`src/rtl/ps2_word_packer_if.sv`:
```
// ---------------------------------------------------------------------------
// ps2_word_packer_if
// Word delivery channel from the PS/2 word packer to the DMA engine.
//
// Handshake: the packer (master) holds out_valid high while out_word and
// out_count present the FIFO head word. A transfer happens on every rising
// clock edge where out_valid && out_ready. While out_valid=1 and out_ready=0
// the master keeps out_word/out_count stable. out_valid does not depend on
// out_ready.
//
// Signals:
//   out_word  - head word (BYTE_W*BYTES_PER_WORD bits), master -> slave
//   out_count - number of valid bytes in out_word, master -> slave
//   out_valid - head word present, master -> slave
//   out_ready - slave accepts head word, slave -> master
// ---------------------------------------------------------------------------
interface ps2_word_packer_if #(
  parameter int WORD_W = 32,
  parameter int CNT_W  = 3
);
  logic [WORD_W-1:0] out_word;
  logic [CNT_W-1:0]  out_count;
  logic              out_valid;
  logic              out_ready;

  modport master (output out_word, output out_count, output out_valid,
                  input  out_ready);
  modport slave  (input  out_word, input  out_count, input  out_valid,
                  output out_ready);
endinterface

```
`src/rtl/ps2_word_packer.sv`:
```
// ---------------------------------------------------------------------------
// ps2_word_packer
// Packs BYTES_PER_WORD PS/2 scan-code bytes into one word and queues finished
// words (with a byte count) in a first-word-fall-through FIFO for the DMA.
// Supports MSB-first or LSB-first lane order, flushing of partial words,
// backpressure from the DMA and sticky overflow detection.
//
// Ports:
//   clk      - system clock, rising edge
//   reset    - synchronous active-high reset, clears all state
//   tick     - one-cycle byte strobe, d valid when high
//   d        - scan-code byte
//   flush    - commit the partially assembled word (zero-padded)
//   dma      - word channel (master): out_word/out_count/out_valid/out_ready
//   byte_cnt - bytes currently held in the assembly register
//   level    - words queued in the FIFO
//   full     - FIFO holds FIFO_DEPTH words
//   listo    - one-cycle pulse after every commit edge (also dropped ones)
//   overflow - sticky: a committed word was dropped because the FIFO was full
// ---------------------------------------------------------------------------
module ps2_word_packer #(
  parameter int BYTE_W         = 8,
  parameter int BYTES_PER_WORD = 4,
  parameter int FIFO_DEPTH     = 4,
  parameter int MSB_FIRST      = 1
) (
  input  logic                              clk,
  input  logic                              reset,
  input  logic                              tick,
  input  logic [BYTE_W-1:0]                 d,
  input  logic                              flush,
  ps2_word_packer_if.master                 dma,
  output logic [$clog2(BYTES_PER_WORD)-1:0] byte_cnt,
  output logic [$clog2(FIFO_DEPTH):0]       level,
  output logic                              full,
  output logic                              listo,
  output logic                              overflow
);
  localparam int WORD_W = BYTE_W * BYTES_PER_WORD;
  localparam int BC_W   = $clog2(BYTES_PER_WORD);
  localparam int CNT_W  = BC_W + 1;
  localparam int PTR_W  = $clog2(FIFO_DEPTH);
  localparam int LVL_W  = PTR_W + 1;

  // Assembly state
  logic [WORD_W-1:0] r_asm;
  logic [BC_W-1:0]   r_byte_cnt;

  // FIFO state; level is tracked explicitly so full and empty are unambiguous
  logic [WORD_W-1:0] r_mem_word [FIFO_DEPTH];
  logic [CNT_W-1:0]  r_mem_cnt  [FIFO_DEPTH];
  logic [PTR_W-1:0]  r_wr_ptr;
  logic [PTR_W-1:0]  r_rd_ptr;
  logic [LVL_W-1:0]  r_level;
  logic              r_listo;
  logic              r_overflow;

  logic [BC_W-1:0]   w_lane;
  logic [WORD_W-1:0] w_asm_next;
  logic [CNT_W-1:0]  w_cnt_after;
  logic              w_commit;
  logic              w_nonempty;
  logic              w_full;
  logic              w_pop;
  logic              w_push;

  // Lane receiving the current byte
  assign w_lane = (MSB_FIRST != 0) ? (BC_W'(BYTES_PER_WORD - 1) - r_byte_cnt)
                                   : r_byte_cnt;

  // Assembly word including this cycle's byte, so a commit on the same edge
  // as the last (or flushed) tick already contains d.
  always_comb begin
    w_asm_next = r_asm;
    for (int l = 0; l < BYTES_PER_WORD; l++) begin
      if (tick && (w_lane == BC_W'(l))) begin
        w_asm_next[l*BYTE_W +: BYTE_W] = d;
      end
    end
  end

  assign w_cnt_after = CNT_W'(r_byte_cnt) + CNT_W'(tick);

  // A full word completes on the last tick; a flush commits whenever at least
  // one byte (held or arriving now) is present.
  assign w_commit = (tick && (r_byte_cnt == BC_W'(BYTES_PER_WORD - 1))) ||
                    (flush && (tick || (r_byte_cnt != '0)));

  assign w_nonempty = (r_level != '0);
  assign w_full     = (r_level == LVL_W'(FIFO_DEPTH));
  // Pop only a word that is already visible: a word pushed into an empty FIFO
  // is not popped on the same edge.
  assign w_pop      = w_nonempty && dma.out_ready;
  // A pop on the same edge frees the slot, so push is allowed even when full.
  assign w_push     = w_commit && (!w_full || w_pop);

  always_ff @(posedge clk) begin
    if (reset) begin
      r_asm      <= '0;
      r_byte_cnt <= '0;
      r_wr_ptr   <= '0;
      r_rd_ptr   <= '0;
      r_level    <= '0;
      r_listo    <= 1'b0;
      r_overflow <= 1'b0;
    end else begin
      if (w_commit) begin
        r_asm      <= '0;
        r_byte_cnt <= '0;
      end else begin
        r_asm <= w_asm_next;
        if (tick) begin
          r_byte_cnt <= r_byte_cnt + BC_W'(1);
        end
      end

      r_listo <= w_commit;

      if (w_push) begin
        r_mem_word[r_wr_ptr] <= w_asm_next;
        r_mem_cnt[r_wr_ptr]  <= w_cnt_after;
        r_wr_ptr             <= r_wr_ptr + PTR_W'(1);
      end

      if (w_pop) begin
        r_rd_ptr <= r_rd_ptr + PTR_W'(1);
      end

      if (w_push && !w_pop) begin
        r_level <= r_level + LVL_W'(1);
      end else if (w_pop && !w_push) begin
        r_level <= r_level - LVL_W'(1);
      end

      if (w_commit && !w_push) begin
        r_overflow <= 1'b1;
      end
    end
  end

  // Head word is forced to zero when empty so stale storage never shows.
  assign dma.out_valid = w_nonempty;
  assign dma.out_word  = w_nonempty ? r_mem_word[r_rd_ptr] : '0;
  assign dma.out_count = w_nonempty ? r_mem_cnt[r_rd_ptr]  : '0;

  assign byte_cnt = r_byte_cnt;
  assign level    = r_level;
  assign full     = w_full;
  assign listo    = r_listo;
  assign overflow = r_overflow;
endmodule

```
`src/flat_wrapper.sv`:
```
// flat-port wrapper written by rule: the top's interface ports become plain ports
module ps2_word_packer_flat 
#(
  parameter int BYTE_W         = 8,
  parameter int BYTES_PER_WORD = 4,
  parameter int FIFO_DEPTH     = 4,
  parameter int MSB_FIRST      = 1
)
  (clk, reset, tick, d, flush, byte_cnt, level, full, listo, overflow, dma_out_word, dma_out_count, dma_out_valid, dma_out_ready);
  ps2_word_packer_if #(.WORD_W(32), .CNT_W(3)) dma_i ();
  input  logic clk;
  input  logic reset;
  input  logic tick;
  input  logic [BYTE_W-1:0] d;
  input  logic flush;
  output logic [$clog2(BYTES_PER_WORD)-1:0] byte_cnt;
  output logic [$clog2(FIFO_DEPTH):0] level;
  output logic full;
  output logic listo;
  output logic overflow;
  output wire logic [$bits(dma_i.out_word)-1:0] dma_out_word;
  output wire logic [$bits(dma_i.out_count)-1:0] dma_out_count;
  output wire logic [$bits(dma_i.out_valid)-1:0] dma_out_valid;
  input wire logic [$bits(dma_i.out_ready)-1:0] dma_out_ready;
  assign dma_out_word = dma_i.out_word;
  assign dma_out_count = dma_i.out_count;
  assign dma_out_valid = dma_i.out_valid;
  assign dma_i.out_ready = dma_out_ready;
  ps2_word_packer #(.BYTE_W(BYTE_W), .BYTES_PER_WORD(BYTES_PER_WORD), .FIFO_DEPTH(FIFO_DEPTH), .MSB_FIRST(MSB_FIRST)) u_core (.clk(clk), .reset(reset), .tick(tick), .d(d), .flush(flush), .dma(dma_i), .byte_cnt(byte_cnt), .level(level), .full(full), .listo(listo), .overflow(overflow));
endmodule
```
`config.mk`:
```
export PLATFORM = ihp-sg13g2
export DESIGN_NAME = ps2_word_packer_flat
export DESIGN_NICKNAME = d
export VERILOG_FILES = /design/src/rtl/ps2_word_packer_if.sv /design/src/rtl/ps2_word_packer.sv /design/src/flat_wrapper.sv
export SDC_FILE = /design/constraint.sdc
export NUM_CORES = 1
export LEC_CHECK = 0
export BUFFER_PORTS_ARGS = -buffer_cell sg13g2_buf_2
export CAP_MARGIN = 20
export CORE_MARGIN = 22
export CORE_UTILIZATION = 35
export DETAILED_ROUTE_END_ITERATION = 10
export GPL_TIMING_DRIVEN = 0
export HOLD_SLACK_MARGIN = 0.15
export PLACE_DENSITY_LB_ADDON = 0.05
export SYNTH_ARGS = -nofsm -noshare
export SYNTH_HDL_FRONTEND = slang
export SYNTH_SLANG_ARGS = --single-unit
```
`constraint.sdc`:
```
create_clock -name clk -period 3.4 [get_ports clk]
set_input_delay 0.17 -clock clk [delete_from_list [all_inputs] [get_ports clk]]
set_output_delay 0.17 -clock clk [all_outputs]
set_load 0.02 [all_outputs]
```
# == After elaboration in Yosys (flattened, before gate mapping) ==
# Memory sizes are Yosys's and may differ from the RTL's. A register that Yosys moved wholly into a read port is not among the register bits.
# Index checks and enable logic that the tools add are counted.
# word_totals
regBits,43
latchBits,0
mem_bits_rw,140
romBits,0
output_inout_bits,44
elab_cells,58
mem_count,2
# classes
addsub,7
multipliers,0
n_div,0
n_lt_le_gt_ge,0
eq_ne,5
shifts,0
n_mux,15
n_bitwise,0
reduce_logical,22
# memory_table
name,words,width,read_ports,rd_ports_with_merged_regs,write_ports,line_no,source
u_core.r_mem_word,4,32,1,1,1,ps2_word_packer.sv:50,logic [WORD_W-1:0] r_mem_word [FIFO_DEPTH];
u_core.r_mem_cnt,4,3,1,1,1,ps2_word_packer.sv:51,logic [CNT_W-1:0] r_mem_cnt [FIFO_DEPTH];
# op_table
op,count
32-bit two-way mux,1
8-bit two-way mux,4
1-bit logical AND,11
3-bit two-way mux,3
2-bit two-way mux,4
2-bit by 1-bit adder with 2-bit output (second input constant),3
2-bit equality test (second input constant),3
2-bit nonzero test,2
2-bit by 1-bit adder with 3-bit output,1
3-bit by 1-bit adder with 3-bit output (second input constant),1
3-bit equality test (second input constant),1
1-bit zero test,3
1-bit logical OR,3
1-bit two-way mux,3
3-bit nonzero test,1
3-bit by 1-bit subtractor with 3-bit output (second input constant),1
2-bit by 1-bit equality test with 1-bit output (second input constant),1
2-bit zero test,1
2-bit OR reduction,1
2-bit subtractor (first input constant),1

# == Longest topological paths before layout ==
# logic_depth
ltp_word,9
mapped_depth,9
depth_no_buf,5

# == Worst setup path after synthesis ==
# OpenSTA, ideal clock, no wires.
# synth_timing
kind,reg2reg
from,register u_core.r_byte_cnt[0] (netlist: u_core.byte_cnt[0])
to,memory u_core.r_mem_cnt[0][2]
arrival_ns,1.132
slack_ns,2.146
path_stages_with_launch,9
period_less_slack_ns,1.254
path_cell_list,dfrbpq_1 -> buf_8 -> a21o_1 -> a22oi_1 -> buf_4 -> nor4_2 -> buf_8 -> buf_8 -> mux2_1
# synth_between
elab_chain_len,8
elab_cells_between_ends,11
classes_between,add/sub: 1; eq/ne: 1; mux: 3; reduce/logical: 6
# synth_lines
element,line_no,source
"start, declared",ps2_word_packer.sv:47,logic [BC_W-1:0] r_byte_cnt;
"start signal, assigned",ps2_word_packer.sv:113,r_byte_cnt <= r_byte_cnt + BC_W'(1);
2-bit nonzero test,ps2_word_packer.sv:87,(flush && (tick || (r_byte_cnt != '0)));
1-bit logical OR,ps2_word_packer.sv:87,
1-bit logical AND,ps2_word_packer.sv:87,
1-bit logical OR,ps2_word_packer.sv:86,assign w_commit = (tick && (r_byte_cnt == BC_W'(BYTES_PER_WORD - 1))) ||
1-bit logical AND,ps2_word_packer.sv:95,assign w_push = w_commit && (!w_full || w_pop);
1-bit two-way mux,ps2_word_packer.sv:119,if (w_push) begin
1-bit two-way mux,ps2_word_packer.sv:98,if (reset) begin
1-bit two-way mux (not written as such),ps2_word_packer.sv:121,r_mem_cnt[r_wr_ptr] <= w_cnt_after;
"end, declared",ps2_word_packer.sv:51,
# Several ways; a longest one is shown, not always the timed one.

# == Worst setup path after layout ==
# layout_timing
from,register u_core.r_level[1] (netlist: u_core.level[1])
to,output port dma_out_word[24]
# layout_between
elab_chain_len,2
# layout_lines
element,line_no,source
"start, declared",ps2_word_packer.sv:54,logic [LVL_W-1:0] r_level;
"start signal, assigned",ps2_word_packer.sv:130,r_level <= r_level + LVL_W'(1);
"start signal, assigned",ps2_word_packer.sv:132,r_level <= r_level - LVL_W'(1);
3-bit nonzero test,ps2_word_packer.sv:89,assign w_nonempty = (r_level != '0);
32-bit two-way mux,ps2_word_packer.sv:143,assign dma.out_word = w_nonempty ? r_mem_word[r_rd_ptr] : '0;
"end, declared",flat_wrapper.sv:21,output wire logic [$bits(dma_i.out_word)-1:0] dma_out_word;
# No other way between the ends.

==> impl_metrics.py <==
metrics = {
    "sta": {
        "setup_viol": 0,
        "drv_slew": 0,
        "fin_skew_ns": 0.00379,
        "rsz0062_at_grt": "false",
        "report.final.hold_viol_count": 0,
        "fmax_mhz": 459,
        "fin_crit_ns": 2.18,
        "worst_slew_pin_slew_ns": 0.489,
        "slew_headroom_pct": 80.5,
        "setup_tns_ns": 0,
        "drv_fanout": 1,
        "fin_crit_sh_pct": 64.1,
    },
    "critical_path": {
        "max_stage_delay_ns": 0.27,
        "crit_required_ns": 3.23,
        "cp_common_cell": "buf_1",
        "cpMaxStageDelayCell": "buf_1",
        "worstPathArrival_ns": 2.01,
        "criticalPathCategory": "register to output pin",
        "path_buf_inv": 7,
        "crit_chain": "buf_2 > buf_1 > or3_1 > buf_1 > buf_1 > buf_1 > buf_1 > and2_1 > buf_2",
        "cp-end-kind": "output pin",
        "path_delay_family": "buffers and inverters",
        "crit_path_start_kind": "register",
        "worstPathMaxFanout": 8,
    },
    "power_and_ir_drop": {
        "clkPwrFrac_pct": 33.1,
        "power_density_mw_per_mm2": 332,
        "p_sw_mw": 1.16,
        "p_leak_nw": 1640,
        "swShare_pct": 18.1,
        "p_comb_share_pct": 9.9,
        "p_int_mw": 5.23,
        "ir_worst_vdd_uv": 21500,
        "seqPwrFrac_pct": 57.0,
        "total_power_mw": 6.39,
    },
    "status": {
        "status": "complete, but fails checks",
        "violations": "fanout limit",
    },
    "clock_network": {
        "cts-root-buf": "buf_8",
        "post-cts-setup-buffers": 0,
        "cts_resized": 0,
        "ctsHtreeMaxLevel": 5,
        "cts_buffers": 49,
        "clk_latency_ns": 0.37,
        "cts_tree": "done",
        "clk_pin_slew_ns": 0.03,
        "cts_buffer_depth": 3,
        "cts_sinks": 185,
        "cts_hold_buf": 4,
    },
    "global_route": {
        "antenna_found_initial": 0,
        "grt.total_usage_pct": 7.18,
        "gr-total-overflow": 0,
        "grt_pass1_wl_um": 51200,
        "grt_max_degree": 17,
        "grt_pass1_vias": 6670,
    },
    "flow_run": {
        "max_cap_violations": 0,
    },
    "final_layout": {
        "regArea_sq_mm": 0.00906,
        "drive_gt1_share_pct": 14.3,
        "antenna_cells": 0,
        "final_cell_mix": "dfrbpq_1 (185), tiehi (185), nor2_1 (148), a21oi_1 (139), buf_2 (74)",
        "nets": 1118,
        "syn_to_final_growth_pct": 24.5,
        "multi_input_area_sq_mm": 0.00544,
        "n_fill_cell": 2597,
    },
    "die": {
        "die_w_um": 254,
        "fp.dieH_um": 254,
        "dieArea_sq_mm": 0.0646,
        "io_pins": 57,
        "taps": 0,
        "rows": 55,
        "initial_core_util_pct": 35.5,
        "coreArea_sq_mm": 0.0436,
    },
    "placed_design": {
        "place_hpwl_um": 25100,
        "gp_congestion": 0.484,
        "port_buffers": 54,
    },
    "min_path": {
        "min_path_type": "input port to register",
    },
    "route": {
        "top_layer": "Metal4",
        "wl_metal3_um": 15700,
        "totalWireLength_um": 34200,
        "drtIter0Drc": 227,
        "vias": 6061,
        "drcViolationCount": 0,
        "viasPerCell": 5.46,
        "metal2_length_um": 18200,
        "wl_metal4_um": 270,
        "routedWlPerCell_um": 30.8,
        "drt-pass1-iter-count": 4,
        "ant_nets": 0,
    },
    "yosys": {
        "synth_cell_types": 29,
        "seq_area_frac_synth_pct": 58.6,
        "yosys_register_bits": 185,
        "synth_ff_type": "dfrbpq_1",
        "synth_warnings": 1,
        "avgSynthCellArea_sq_um": 20.2,
        "synthCells": 764,
        "synth.cell_area_sq_mm": 0.0155,
    },
}
-- per-layer routing --
metal   vias to the layer above  global-route usage (%)
Metal1                     3292                       -
Metal4                        0                  0.0944
Metal3                       35                    11.9
Metal2                     2734                    17.2
Metal5                        -                       0
-- cell families (layout without fill, tap and decap cells) --
family                    count (synthesis)  in the layout  synth area share (%)
other                                     1            185                0.0469
buffers and inverters                    68            230                  6.18
DFF                                     185            185                  58.6
xor gates and xnor gates                  7              7                 0.657
muxes                                    38             38                  8.98
and+or+nand+nor                         282            282                  14.7
AOI/OAI and AO/OA                       183            183                  10.8
-- layout make-up --
class / count / area share (%)
multi-input combinational: 510 / 28.3
sequential: 185 / 47.1
tie: 185 / 6.98
clock inverter: 7 / 0.198
inverter: 3 / 0.0848
clock buffer: 49 / 7.82
buffer: 65 / 4.88
timing repair buffer: 106 / 4.70
-- power groups by stage --
stage / combinational, mW / sequential (mW) / clock, mW
after floorplan: 0.469 / 3.63 / 0
after global placement: 0.613 / 3.67 / 0
after detailed placement: 0.635 / 3.67 / 0
after CTS: 0.641 / 3.64 / 2.14
after global routing: 0.710 / 3.67 / 2.23
final: 0.632 / 3.64 / 2.11
-- cell usage after synthesis, types with 2 or more instances --
| master | number | area, sq um |
|---|---|---|
| xnor2_1 | 5 | 72.6 |
| o21ai_1 | 41 | 372 |
| nor4_1 | 2 | 21.8 |
| inv_1 | 3 | 16.3 |
| or2_1 | 2 | 18.1 |
| and2_1 | 62 | 562 |
| dfrbpq_1 | 185 | 9060 |
| a21oi_1 | 139 | 1260 |
| nor2_1 | 148 | 1070 |
| xor2_1 | 2 | 29.0 |
| or3_1 | 2 | 25.4 |
| buf_8 | 22 | 519 |
| buf_4 | 10 | 145 |
| nor2b_1 | 9 | 81.6 |
| mux2_1 | 3 | 54.4 |
| mux4_1 | 35 | 1330 |
| nand2b_1 | 4 | 36.3 |
| buf_1 | 13 | 94.3 |
| nor4_2 | 2 | 43.5 |
| nand3b_1 | 3 | 38.1 |
| nand3_1 | 5 | 45.4 |
| buf_2 | 20 | 181 |
| a21o_1 | 2 | 25.4 |
| nand2_1 | 40 | 290 |
-- final timing paths --
path,startpoint,end,slack (ns),cells after the start
worst max-delay path,u_core.level[1],dma_out_word[24],1.22,9
worst min-delay path,d[0],u_core.r_asm[24],0.22,4
worst min register to register,u_core.overflow,u_core.overflow,0.28,2
worst max register to register,u_core.byte_cnt[0],u_core.r_mem_word[0][16],1.36,12
-- through the flow --
stage	hold slack (ns)	util (%)	std cells	area [sq um]	setup WS [ns]
floorplan	0.262	-	948	16800	2.15
global placement	0.272	39.6	1002	17300	1.89
detailed placement	0.277	40.4	1050	17600	1.29
CTS	0.193	44.1	1110	19200	1.13
global route	0.202	44.1	1110	19200	1.01
finish	0.216	44.1	1110	19200	1.22
-- sequential cells by signal, summed over array words and instances (netlist names), named ones only --
signal	cells
u_core.r_wr_ptr	2
u_core.r_mem_word	128
u_core.overflow	1
u_core.level	3
u_core.r_mem_cnt	12
u_core.byte_cnt	2
u_core.listo	1
u_core.r_rd_ptr	2
u_core.r_asm	32
-- worst register-to-register path, stage delays in order, from the launching register on --
cell      delay [ns]
dfrbpq_1        0.19
buf_8           0.09
a21o_1          0.10
a22oi_1         0.09
buf_4           0.11
buf_1           0.16
nor4_2          0.21
buf_8           0.14
buf_8           0.08
buf_1           0.24
buf_8           0.15
buf_1           0.22
a21oi_1         0.12
Note: power is estimated with default switching activity, not from simulation.
